**config.mk**
```make
export PLATFORM = asap7
export DESIGN_NAME = fifo_read_stream
export DESIGN_NICKNAME = d
export VERILOG_FILES = /design/src/rtl/fifo_read_stream.sv
export SDC_FILE = /design/constraint.sdc
export NUM_CORES = 1
export LEC_CHECK = 0
export ABC_AREA = 1
export BUFFER_PORTS_ARGS = -buffer_cell BUFx2_ASAP7_75t_R
export CORE_MARGIN = 1
export CORE_UTILIZATION = 59
export CORNER = BC
export DETAILED_ROUTE_END_ITERATION = 8
export GPL_ROUTABILITY_DRIVEN = 0
export HOLD_SLACK_MARGIN = 3.0
export PLACE_DENSITY = 0.9
export SLEW_MARGIN = 20
export SYNTH_ARGS = -nofsm -noshare
export SYNTH_HDL_FRONTEND = slang
export SYNTH_SLANG_ARGS = --single-unit
```
**constraint.sdc**
```tcl
# times in ps, capacitances in fF
create_clock -name read_clk_i -period 280 [get_ports read_clk_i]
set_input_delay 70 -clock read_clk_i [delete_from_list [all_inputs] [get_ports read_clk_i]]
set_output_delay 70 -clock read_clk_i [all_outputs]
set_load 2 [all_outputs]
```
**src/rtl/fifo_read_stream.sv**
```systemverilog
// Read-side burst drain engine: pops FIFO words into a 2-entry skid buffer and streams them out with a last marker.
// Latency: pop in cycle N is presented on the stream in cycle N+1 when the buffer was empty; 1 word/clock sustained.
// Backpressure: stream_ready_i only affects registered occupancy, so pops stall at 2 buffered words with no ready->pop path.
module fifo_read_stream #(
    parameter int data_size  = 8,
    parameter int count_size = 8
) (
    input  logic                  read_clk_i,
    input  logic                  read_reset_n_i,
    input  logic                  enable_i,
    input  logic [count_size-1:0] burst_length_i,
    input  logic                  read_empty_i,
    input  logic [data_size-1:0]  read_data_i,
    output logic                  read_increment_o,
    output logic                  stream_valid_o,
    output logic [data_size-1:0]  stream_data_o,
    output logic                  stream_last_o,
    input  logic                  stream_ready_i,
    output logic                  busy_o,
    output logic                  done_o,
    output logic [count_size-1:0] word_count_o
);

    typedef enum logic [1:0] {
        IDLE  = 2'd0,
        RUN   = 2'd1,
        DRAIN = 2'd2
    } state_t;

    localparam logic [count_size-1:0] CNT_ONE = {{(count_size-1){1'b0}}, 1'b1};

    state_t                state, state_nxt;
    logic [count_size-1:0] length_q;
    logic [count_size-1:0] pop_count;
    logic [count_size-1:0] word_count_q;
    logic [1:0]            occ, occ_nxt;
    logic                  head_vld;
    logic [data_size-1:0]  head_dat, tail_dat;
    logic                  head_last, tail_last;
    logic                  done_q, done_nxt;

    logic pop;
    logic xfer;
    logic pop_last;
    logic start;

    // Pop decision uses registered state only; stream_ready_i never feeds it.
    assign pop      = (state == RUN) & ~read_empty_i & (occ < 2'd2) & (pop_count < length_q);
    assign xfer     = head_vld & stream_ready_i;
    assign pop_last = (pop_count == (length_q - CNT_ONE));
    assign start    = (state == IDLE) & enable_i & (burst_length_i != '0);

    always_comb begin
        state_nxt = state;
        occ_nxt   = occ;
        done_nxt  = 1'b0;

        case ({pop, xfer})
            2'b10:   occ_nxt = occ + 2'd1;
            2'b01:   occ_nxt = occ - 2'd1;
            default: occ_nxt = occ;
        endcase

        case (state)
            IDLE: begin
                if (start) begin
                    state_nxt = RUN;
                end
            end
            RUN: begin
                if (pop && pop_last) begin
                    state_nxt = DRAIN;
                end
            end
            DRAIN: begin
                // Finish on the cycle the final buffered word is accepted.
                if (occ_nxt == 2'd0) begin
                    state_nxt = IDLE;
                    done_nxt  = 1'b1;
                end
            end
            default: begin
                state_nxt = IDLE;
            end
        endcase
    end

    always_ff @(posedge read_clk_i or negedge read_reset_n_i) begin
        if (!read_reset_n_i) begin
            state        <= IDLE;
            occ          <= 2'd0;
            head_vld     <= 1'b0;
            done_q       <= 1'b0;
            length_q     <= '0;
            pop_count    <= '0;
            word_count_q <= '0;
        end else begin
            state    <= state_nxt;
            occ      <= occ_nxt;
            head_vld <= (occ_nxt != 2'd0);
            done_q   <= done_nxt;
            if (start) begin
                length_q     <= burst_length_i;
                pop_count    <= '0;
                word_count_q <= '0;
            end else begin
                if (pop) begin
                    pop_count <= pop_count + CNT_ONE;
                end
                if (xfer) begin
                    word_count_q <= word_count_q + CNT_ONE;
                end
            end
        end
    end

    // Head/tail shift buffer: head always holds the oldest word.
    always_ff @(posedge read_clk_i or negedge read_reset_n_i) begin
        if (!read_reset_n_i) begin
            head_dat  <= '0;
            head_last <= 1'b0;
            tail_dat  <= '0;
            tail_last <= 1'b0;
        end else begin
            case ({pop, xfer})
                2'b10: begin
                    if (occ == 2'd0) begin
                        head_dat  <= read_data_i;
                        head_last <= pop_last;
                    end else begin
                        tail_dat  <= read_data_i;
                        tail_last <= pop_last;
                    end
                end
                2'b01: begin
                    head_dat  <= tail_dat;
                    head_last <= tail_last;
                end
                2'b11: begin
                    if (occ == 2'd1) begin
                        head_dat  <= read_data_i;
                        head_last <= pop_last;
                    end else begin
                        head_dat  <= tail_dat;
                        head_last <= tail_last;
                        tail_dat  <= read_data_i;
                        tail_last <= pop_last;
                    end
                end
                default: begin
                end
            endcase
        end
    end

    assign read_increment_o = pop;
    assign stream_valid_o   = head_vld;
    assign stream_data_o    = head_dat;
    assign stream_last_o    = head_last;
    assign busy_o           = (state != IDLE);
    assign done_o           = done_q;
    assign word_count_o     = word_count_q;

endmodule

```
==> Yosys cells after proc, flatten, opt, wreduce, memory -nomap -nowiden <==
Cells that the tools add are included.
{ "classes": {"n_div": 0, "n_mul": 0, "mux": 23, "n_addsub": 5, "reduce_logical": 14, "n_eq_ne": 13, "shifts": 0, "bitwise_logic": 7, "n_lt_le_gt_ge": 2} }
{ "ops": {"columns": ["cell", "n"], "rows": [
  ["8-bit two-way mux", 8],
  ["8-bit case mux with 3 select lines", 1],
  ["8-bit by 1-bit adder with 8-bit output, second input constant", 2],
  ["8-bit case mux with 2 select lines", 1],
  ["2-bit inequality test, second input constant", 5],
  ["2-bit nonzero test", 5],
  ["8-bit equality test", 1],
  ["8-bit < comparator", 1],
  ["8-bit nonzero test", 1],
  ["8-bit by 1-bit subtractor with 8-bit output, second input constant", 1],
  ["1-bit bitwise AND", 6],
  ["2-bit by 1-bit equality test with 1-bit output, second input constant", 3],
  ["2-bit equality test, second input constant", 3],
  ["2-bit zero test", 3],
  ["1-bit two-way mux", 6],
  ["2-bit two-way mux", 3],
  ["2-bit case mux with 3 select lines", 1],
  ["3-bit AND reduction", 2],
  ["2-bit case mux with 2 select lines", 1],
  ["1-bit case mux with 3 select lines", 1],
  ["3-bit nonzero test", 1],
  ["2-bit by 1-bit adder with 2-bit output, second input constant", 1],
  ["2-bit < comparator, second input constant", 1],
  ["2-bit by 1-bit inequality test with 1-bit output, second input constant", 1],
  ["other kinds (5)", 5]
]} }
{ "totals": {"ff_bits": 48, "rom_bits": 0, "ramBits": 0, "input_bits": 21, "memories": 0, "latch_bits": 0, "wordCells": 75} }

==> Depth between registers and ports, before layout <==
Gate-level depths: netlist of the first run.
{ "depth": {"word_depth": 9, "ltp_mapped": 13, "depth_no_buf": 11} }

==> Least setup slack after synthesis of the first run <==
OpenSTA, ideal clock, no wires.
{ "synth_path": {"path_kind": "input-to-reg", "from": "in read_empty_i", "to": "reg tail_dat[7]", "path_stages": 13, "setup_slack_ps": 33.6, "path_buffers": 2, "t_arrival_ps": 231.8, "required_time_ps": 265.4, "path_cell_list": "INVx1 -> NAND2x1 -> NOR2x1 -> NAND2x1 -> NOR2x1 -> NAND2x2 -> NOR2x2 -> INVx3 -> AOI211x1 -> BUFx6f -> BUFx12f -> NOR2x2 -> AO21x2"} }
{ "synth_between": {"elab_chain_len": 7} }
{ "synth_lines": {"columns": ["item", "line_no", "source"], "rows": [
  ["start: declaration", "12", "input logic read_empty_i,"],
  ["1-bit inverter (*)", "48", "assign pop = (state == RUN) & ~read_empty_i & (occ < 2'd2) & (pop_count < length_q);"],
  ["1-bit bitwise AND (*) (3 in series)", "48", null],
  ["named net read_increment_o", "14", "output logic read_increment_o,"],
  ["2-bit equality test", "125", "case ({pop, xfer})"],
  ["2-bit inequality test (no line) or 2-bit nonzero test (tied branches)", null, null],
  ["3-bit AND reduction (no line)", null, null],
  ["end signal: assignment", "131", "tail_dat <= read_data_i;"],
  ["end signal: assignment", "146", "tail_dat <= read_data_i;"],
  ["end: declaration", "38", "logic [data_size-1:0] head_dat, tail_dat;"]
]} }
The timed path passes the listed nets; every way through them passes the cells marked *.
A chain may end at the register's enable or synchronous reset.

==> Worst setup path in the final report of the first run <==
{ "layout_path": {"from": "reg pop_count[6]", "to": "out read_increment_o"} }
{ "layout_between": {"elab_chain_len": 2} }
{ "layout_lines": {"columns": ["item", "line_no", "source"], "rows": [
  ["start: declaration", "34", "logic [count_size-1:0] pop_count;"],
  ["start signal: assignment", "108", "pop_count <= pop_count + CNT_ONE;"],
  ["8-bit < comparator", "48", null],
  ["1-bit bitwise AND", "48", null],
  ["end: declaration", "14", null]
]} }
Every way passes these cells.

==> out/results.ini, run 1 <==
[routing]
top_layer = M5
drc = 0
dr_wl_m4_um = 82
wl_m3_um = 438
drt_iter0_drc = 102
via_per_inst = 6.18
m2_length_um = 267
avgRoutedWirePerCell_um = 1.58
drtAntennaViolNets = 0
vias = 3183
routed_wl_um = 814
first_pass_iters = 6

[pwr]
power_density_mw_per_mm2 = 31400
p_switching_uw = 780
combPwrFrac = 0.615
leakage_nw = 27.1
internal_power_uw = 916
peakVddDrop_mv = 7.15
clkPwrFrac = 0.079
p_seq_frac = 0.305
p_sw_frac = 0.460

[logic_synthesis]
synthArstFlopShare = 1.00
synth-main-ff-cell = DFFASRHQNx1
synth_top_area_frac = 0.404
ys_warn_count = 1
netlist_instances = 339
yosysTopAreaCell = DFFASRHQNx1
synth_area_leaders = DFFASRHQNx1 (40%), NOR2x1 (8.2%), NAND2x1 (7.2%)
yosys_register_bits = 48
netlist_area_sq_um = 45.1
ys_types = 28
seq_area_frac_synth = 0.404
synth_area_per_cell_sq_um = 0.133

[worst_hold_path]
hold_class = input port to flop

[global_routing]
grt_pass1_vias = 3156
track_usage = 0.0915
grt_pass1_wl_um = 1370
grt_max_degree = 49
overflow = 0

[place]
port_buffers = 41
post-place-ws_ps = 23.6
dp_cells = 485
dp_hpwl_um = 589

[cts]
cts_buffers = 5
clk_latency_ps = 43
clkTransAtPathRegs_ps = 35
cts_tree = done
cts_root_buf = BUFx2
hold_buffers = 0
cts_buffer_depth = 2
cts_sinks = 48
htree_levels = 2

[timing]
relSlewSlack = 0.519
hold_violations = 0
finalWorstSetupSlack_ps = 5.29
min_period_ps = 275
period_share = 0.981
whs_ps = 36.7
setup_tns_ps = 0
maxSlewViolCount = 0
clock_skew_ps = 4.77
setup_viol = 0
worst_pin_slew_ps = 154
fmax_ghz = 3.64

[floorplanning]
num_rows = 32
io_pins = 42
die_h_um = 10.7
die-area_sq_um = 115
core_area_sq_um = 75.1
die_w_um = 10.7
start_util = 0.600

[cells_and_area]
fillerInstances = 372
fin_nets = 471
utilization = 0.719
stdcell_count = 515
n_antenna_cell = 0
drive_above_1_share = 0.251
area_growth_pct = 19.8

[run_status]
status = finished clean

[setup_path]
crit_required_ps = 210
path_class = flop to output pin
path_cells = INVx2, AND2x2, NAND2x1, INVx1, NOR2x1, NAND2x2, NOR2x2, BUFx6f
path_max_fanout = 4
crit_slowest_cell = DFFASRHQNx1
end_kind = output pin
crit_arrival_ps = 205
critPathMaxStageDelay_ps = 58
r2r_slack_ps = 22
critPathLaunchType = flop

[run]
drv_cap = 0

## cell type report
cell class              instances  area [sq um]  share of cell area
flip-flops and latches         48          18.2               0.337
tie cells                      48          2.10              0.0389
well taps                      64          1.87              0.0346
clock inverters                 2         0.175             0.00324
repair buffers                 71          5.80               0.108
clock buffers                   6         0.539             0.00999
inverters                      52          2.39              0.0443
multi-input cells             224          22.9               0.424
## cell usage in the layout, fill, tap and decap left out, types with 2 or more instances in the layout
master / instances
DFFASRHQNx1: 48
TIEHIx1: 48
INVx1: 47
BUFx2: 45
NOR2x1: 41
NAND2x1: 37
AND3x1: 30
BUFx3: 28
OAI21x1: 27
AO21x1: 27
AOI21x1: 18
AND2x2: 9
NOR2x2: 5
XNOR2x2: 4
NAND3x1: 4
INVx3: 3
XNOR2x1: 3
XOR2x2: 3
NOR3x1: 3
OR4x1: 3
BUFx6f: 3
INVx2: 2
NAND2x2: 2
AOI211x1: 2
OR2x2: 2
OA211x2: 2
INVx4: 2
## cells by family (layout without fill, tap and decap cells)
kind of cell / Yosys count / after routing / share of synthesized area
AOI/OAI and AO/OA: 78 / 78 / 0.186
and+or+nand+nor: 136 / 136 / 0.284
buffers and inverters: 66 / 131 / 0.0880
other: 1 / 48 / 0.000971
DFF: 48 / 48 / 0.404
xor gates and xnor gates: 10 / 10 / 0.0366
## cell usage after synthesis (2+ instances only)
cell type    instances
INVx1               50
DFFASRHQNx1         48
NOR2x1              42
NAND2x1             37
AND3x1              30
AO21x1              27
OAI21x1             27
AOI21x1             18
AND2x2               9
BUFx2                8
NAND3x1              4
NOR2x2               4
XNOR2x2              4
BUFx6f               3
NOR3x1               3
OR4x1                3
XNOR2x1              3
XOR2x2               3
AOI211x1             2
BUFx12f              2
INVx3                2
NAND2x2              2
OA211x2              2
OR2x2                2
## repair_timing
item / CTS / global route
setup buffers: 16 / 6
setup endpoints to repair: 1 / 1
gates resized for setup: 2 / 5
pin swaps: 5 / 6
## critical path: cells and delay by family, from the launching register on
kind | cells | cell delay, ps
simple gates | 5 | 63
flops | 1 | 58
buf+inv | 3 | 39
## power by group through the flow
stage / registers, mW / clock network (mW) / logic [mW]
after CTS: 0.518 / 0.135 / 1.01
after detailed placement: 0.542 / 0 / 0.962
after floorplan: 0.509 / 0 / 0.891
after global routing: 0.526 / 0.142 / 1.09
final: 0.518 / 0.134 / 1.04
after global placement: 0.540 / 0 / 0.943
## metal layers
| metal | global-route usage | vias up |
|---|---|---|
| M6 | 0 | 0 |
| M5 | 0.0190 | 0 |
| M1 | - | 1243 |
| M2 | 0.192 | 1731 |
| M4 | 0.0269 | 26 |
| M7 | 0 | - |
| M3 | 0.206 | 183 |
## flip-flops by register name, indices dropped and copies added, names as in the netlist
register,count
tail_dat,8
state,2
word_count_o,8
tail_last,1
done_o,1
stream_valid_o,1
length_q,8
pop_count,8
stream_last_o,1
occ,2
stream_data_o,8
## worst paths after layout
path,depth (start not counted),startpoint,end
max reg2reg,11,pop_count[6]$_DFFE_PN0P_,stream_data_o[7]$_DFFE_PN0P_
min,2,read_data_i[5],tail_dat[5]$_DFFE_PN0P_
min in group asynchronous,1,read_reset_n_i,length_q[5]$_DFFE_PN0P_
min reg2reg,1,stream_data_o[3]$_DFFE_PN0P_,stream_data_o[3]$_DFFE_PN0P_
max in group asynchronous,1,read_reset_n_i,tail_dat[2]$_DFFE_PN0P_
max,8,pop_count[6]$_DFFE_PN0P_,read_increment_o
## per-stage QoR
step	total power, mW	instance area, sq um
after floorplan	1.40	47.1
after global placement	1.48	51.1
after detailed placement	1.50	51.1
after CTS	1.67	53.3
after global routing	1.76	54.0
final	1.70	54.0
Note: power is estimated with default switching activity, not from simulation.
==> inputs of run 2 (changes only) <==
Settings changed: CORE_UTILIZATION 59 to 53, PLACE_DENSITY 0.9 to 0.86.
Clock period 280 ps to 231 ps, I/O delays scaled along.
==> out/results.ini, run 2 (synthesis results as in run 1) <==
[setup_path]
crit_arrival_ps = 198
r2r_end = stream_last_o$_DFFE_PN0P_
r2r-start = length_q[7]$_DFFE_PN0P_
path_max_fanout = 2
r2r_slack_ps = -20
path_class = flop to output pin
end_kind = output pin
crit_required_ps = 173
critPathLaunchType = flop
ff2ff_path_depth = 13

[cts]
clkTransAtPathRegs_ps = 34
cts_root_buf = BUFx2
clk_latency_ps = 43
cts_buffers = 5
cts_sinks = 48
htree_levels = 2
cts_buffer_depth = 2
cts_tree = done

[cells_and_area]
utilization = 0.692
fin_nets = 496
n_antenna_cell = 0
area_growth_pct = 25.7
drive_above_1_share = 0.295
final_cell_mix = DFFASRHQNx1 (48), TIEHIx1 (48), INVx1 (47)

[timing]
fmax_ghz = 3.91
maxSlewViolCount = 0
relSlewSlack = 0.712
min_period_ps = 256
hold_violations = 0
setup_viol = 25
rsz0062_at_grt = yes
clock_skew_ps = 5.23
finalWorstSetupSlack_ps = -24.8
worst_pin_slew_ps = 92.2
period_share = 1.11

[routing]
top_layer = M5
drtAntennaViolNets = 0
wl_m3_um = 434
via_per_inst = 6.06
dr_wl_m4_um = 90
routed_wl_um = 827
m2_length_um = 281
vias = 3276
drc = 0
avgRoutedWirePerCell_um = 1.53
first_pass_iters = 4
drt_iter0_drc = 78

[global_routing]
grt_pass1_vias = 3056
overflow = 0
grt_pass1_wl_um = 1350
grt_max_degree = 26
track_usage = 0.0816

[run]
drv_cap = 0

[floorplanning]
num_rows = 33
die_w_um = 11.2
start_util = 0.551
die_h_um = 11.2
die-area_sq_um = 126
core_area_sq_um = 81.8
io_pins = 42

[pwr]
peakVddDrop_mv = 8.85
power_mw = 2.18
power_density_mw_per_mm2 = 38400
leakage_nw = 29.8

[run_status]
status = finished, violations left
violations = negative setup slack

[place]
dp_hpwl_um = 598
port_buffers = 41

[worst_hold_path]
hold_class = input port to async pin

==> run 2: changes by cell type in the layout (fill, tap and decap cells not counted), sizes merged <==
cell and delta:
BUF +24
==> run 2: worst max-delay path, stage by stage, from the launching register on <==
cell and delay [ps]:
DFFASRHQNx1 52, BUFx3 18, INVx2 5, NOR2x1 9, NOR2x1 9, NAND2x1 12, NOR2x1 13, NAND2x2 13
NOR2x2 9, BUFx3 15
==> run 2: worst max path at each step <==
stage | slack (ps) | start | to | cells after the start
floorplan | -7 | pop_count[6]$_DFFE_PN0P_ | tail_dat[7]$_DFFE_PN0P_ | 11
global placement | 1 | read_empty_i | read_increment_o | 9
detailed placement | -1 | read_empty_i | tail_dat[0]$_DFFE_PN0P_ | 13
CTS | -22 | pop_count[6]$_DFFE_PN0P_ | read_increment_o | 7
global route | -31 | pop_count[5]$_DFFE_PN0P_ | read_increment_o | 7
finish | -25 | length_q[7]$_DFFE_PN0P_ | read_increment_o | 9
==> run 2: area by class of cell <==
class	count	area, sq um
tie	48	2.10
sequential	48	18.2
fill	418	25.2
tap	66	1.92
clock buffer	5	0.365
inverter	52	2.38
clock inverter	2	0.146
multi-input combinational	224	23.0
timing repair buffer	96	8.49
==> run 2: per-layer routing <==
| metal | global-route usage | up-vias |
|---|---|---|
| M1 | - | 1293 |
| M2 | 0.182 | 1765 |
| M3 | 0.175 | 191 |
| M4 | 0.0226 | 27 |
| M5 | 0.0171 | 0 |
| M6 | 0 | 0 |
| M7 | 0 | - |
==> run 2: metrics by stage <==
stage,hold slack [ps],area [sq um],setup WS [ps],std cells,setup TNS (ps)
2_1_floorplan,36.8,47.2,-7.24,386,-69.9
3_3_place_gp,37.9,52.8,1.07,504,0
3_5_place_dp,38.2,52.8,-1.32,504,-5.81
4_1_cts,21.9,55.7,-21.5,533,-72.6
5_1_grt,20.7,56.6,-31.1,541,-490
6_report,18.4,56.6,-24.8,541,-316
==> run 2: report_power, final <==
group | switching, mW | total, mW | internal [mW] | leakage [nW]
logic | 0.741 | 1.43 | 0.687 | 24.1
registers | 0.131 | 0.611 | 0.480 | 5.38
clock network | 0.103 | 0.138 | 0.0349 | 0.315
total | 0.975 | 2.18 | 1.20 | 29.8
==> run 2: repair_timing <==
item,CTS,global route
resized for setup,11,9
setup endpoints to repair,20,26
setup buffers,21,6
hold buffers,0,0
pin swaps,17,10
cloned,1,3
==> inputs of run 3 (changes only) <==
Settings changed: CTS_BUF_LIST set to BUFx4_ASAP7_75t_R BUFx8_ASAP7_75t_R BUFx16f_ASAP7_75t_R, SLEW_MARGIN 20 to not set.
==> out/results.ini, run 3 (synthesis results as in run 1) <==
[place]
postPlaceCellArea_sq_um = 52.8
dp_hpwl_um = 598
dp_cells = 504
port_buffers = 41

[floorplanning]
die_w_um = 11.2
num_rows = 33
die-area_sq_um = 126
die_h_um = 11.2
start_util = 0.551
io_pins = 42
core_area_sq_um = 81.8

[cells_and_area]
n_antenna_cell = 0
final_cell_mix = BUFx3 (51), DFFASRHQNx1 (48), TIEHIx1 (48)
fin_area_sq_um = 57.8
fin_nets = 503
area_growth_pct = 28.2
layout.cells.most_common = BUFx3
stdcell_count = 548
utilization = 0.706
drive_above_1_share = 0.315

[timing]
relSlewSlack = 0.725
setup_viol = 29
fmax_ghz = 3.94
hold_violations = 0
period_share = 1.10
finalWorstSetupSlack_ps = -23.1
worst_pin_slew_ps = 87.9
min_period_ps = 254
rsz0062_at_grt = yes
maxSlewViolCount = 0
whs_ps = 21.6
clock_skew_ps = 3.42

[cts]
clk_latency_ps = 44
cts_buffers = 5
hold_buffers = 0
cts_tree = done
clkTransAtPathRegs_ps = 21
htree_levels = 2
cts_sinks = 48
cts_root_buf = BUFx4
cts_buffer_depth = 2

[setup_path]
ff2ff_path_depth = 13
r2r_slack_ps = -16
path_max_fanout = 4
crit_required_ps = 173
end_kind = output pin
r2r_end = tail_dat[3]$_DFFE_PN0P_
path_class = flop to output pin
crit_arrival_ps = 196
critPathLaunchType = flop
r2r-start = pop_count[5]$_DFFE_PN0P_

[pwr]
peakVddDrop_mv = 10.1
combPwrFrac = 0.655
internal_power_mw = 1.25
power_mw = 2.25
leakage_nw = 30.8
p_switching_uw = 992
p_sw_frac = 0.442
p_seq_frac = 0.274
power_density_mw_per_mm2 = 38900
clkPwrFrac = 0.071

[routing]
drc = 0
vias = 3340
via_per_inst = 6.09
routed_wl_um = 838
avgRoutedWirePerCell_um = 1.53
drt_iter0_drc = 50
drtAntennaViolNets = 0
first_pass_iters = 3

[run_status]
status = finished, violations left
violations = negative setup slack

[global_routing]
grt_pass1_vias = 3044
grt_pass1_wl_um = 1360
overflow = 0
grt_max_degree = 26
track_usage = 0.0819

[run]
drv_cap = 0

[worst_hold_path]
hold_class = input port to async pin

## run 3: cell count changes in the layout (fill, tap and decap cells not counted), moves of 4 or more
cell	previous run	this run
NOR2x1	42	38
BUFx4	0	5
BUFx3	44	51
BUFx2	45	41
NOR2x2	4	8
## run 3: routing by layer
layer | vias up | routed length (um) | global-route usage
M6 | 0 | 0 | 0
M4 | 29 | 85 | 0.0226
M1 | 1307 | - | -
M7 | - | 0 | 0
M3 | 194 | 449 | 0.177
M5 | 0 | 18 | 0.0141
M2 | 1810 | 284 | 0.183
## run 3: cell type report
cell class	instances	area, sq um
clock buffer	5	0.510
clock inverter	2	0.146
fill	397	24.0
inverter	52	2.39
multi-input combinational	224	23.4
sequential	48	18.2
tap	66	1.92
tie	48	2.10
timing repair buffer	103	9.05
## run 3: stage by stage
step                setup WS, ps  TNS [ps]
finish                     -23.1      -335
floorplan                  -7.24     -69.9
detailed placement         -1.32     -5.81
global placement            1.07         0
global route               -29.5      -542
CTS                        -22.4     -47.1
## run 3: worst max path at each step
stage | from | end | slack [ps]
2_1_floorplan | pop_count[6]$_DFFE_PN0P_ | tail_dat[7]$_DFFE_PN0P_ | -7
3_3_place_gp | read_empty_i | read_increment_o | 1
3_5_place_dp | read_empty_i | tail_dat[0]$_DFFE_PN0P_ | -1
4_1_cts | length_q[7]$_DFFE_PN0P_ | read_increment_o | -22
5_1_grt | pop_count[5]$_DFFE_PN0P_ | read_increment_o | -30
6_report | pop_count[5]$_DFFE_PN0P_ | read_increment_o | -23
## run 3: what timing repair did
action	4_1_cts	5_1_grt
setup buffers	22	12
hold endpoints to repair	0	0
gates resized for setup	10	18
setup endpoints to repair	6	26
gates cloned	1	3
pin swaps	22	16
## run 3: critical path, stage by stage, from the launching register on
cell and delay, ps:
DFFASRHQNx1 57, INVx2 18, NOR2x1 14, AOI21x1 13, NAND2x1 11, NAND2x2 13
NOR2x2 9, BUFx3 15
## run 3: power groups by stage
stage	clock network (mW)	registers, mW	logic [mW]
after detailed placement	0	0.630	1.25
after floorplan	0	0.618	1.08
final	0.159	0.616	1.47
after global routing	0.167	0.627	1.53
after CTS	0.160	0.612	1.38
after global placement	0	0.627	1.23
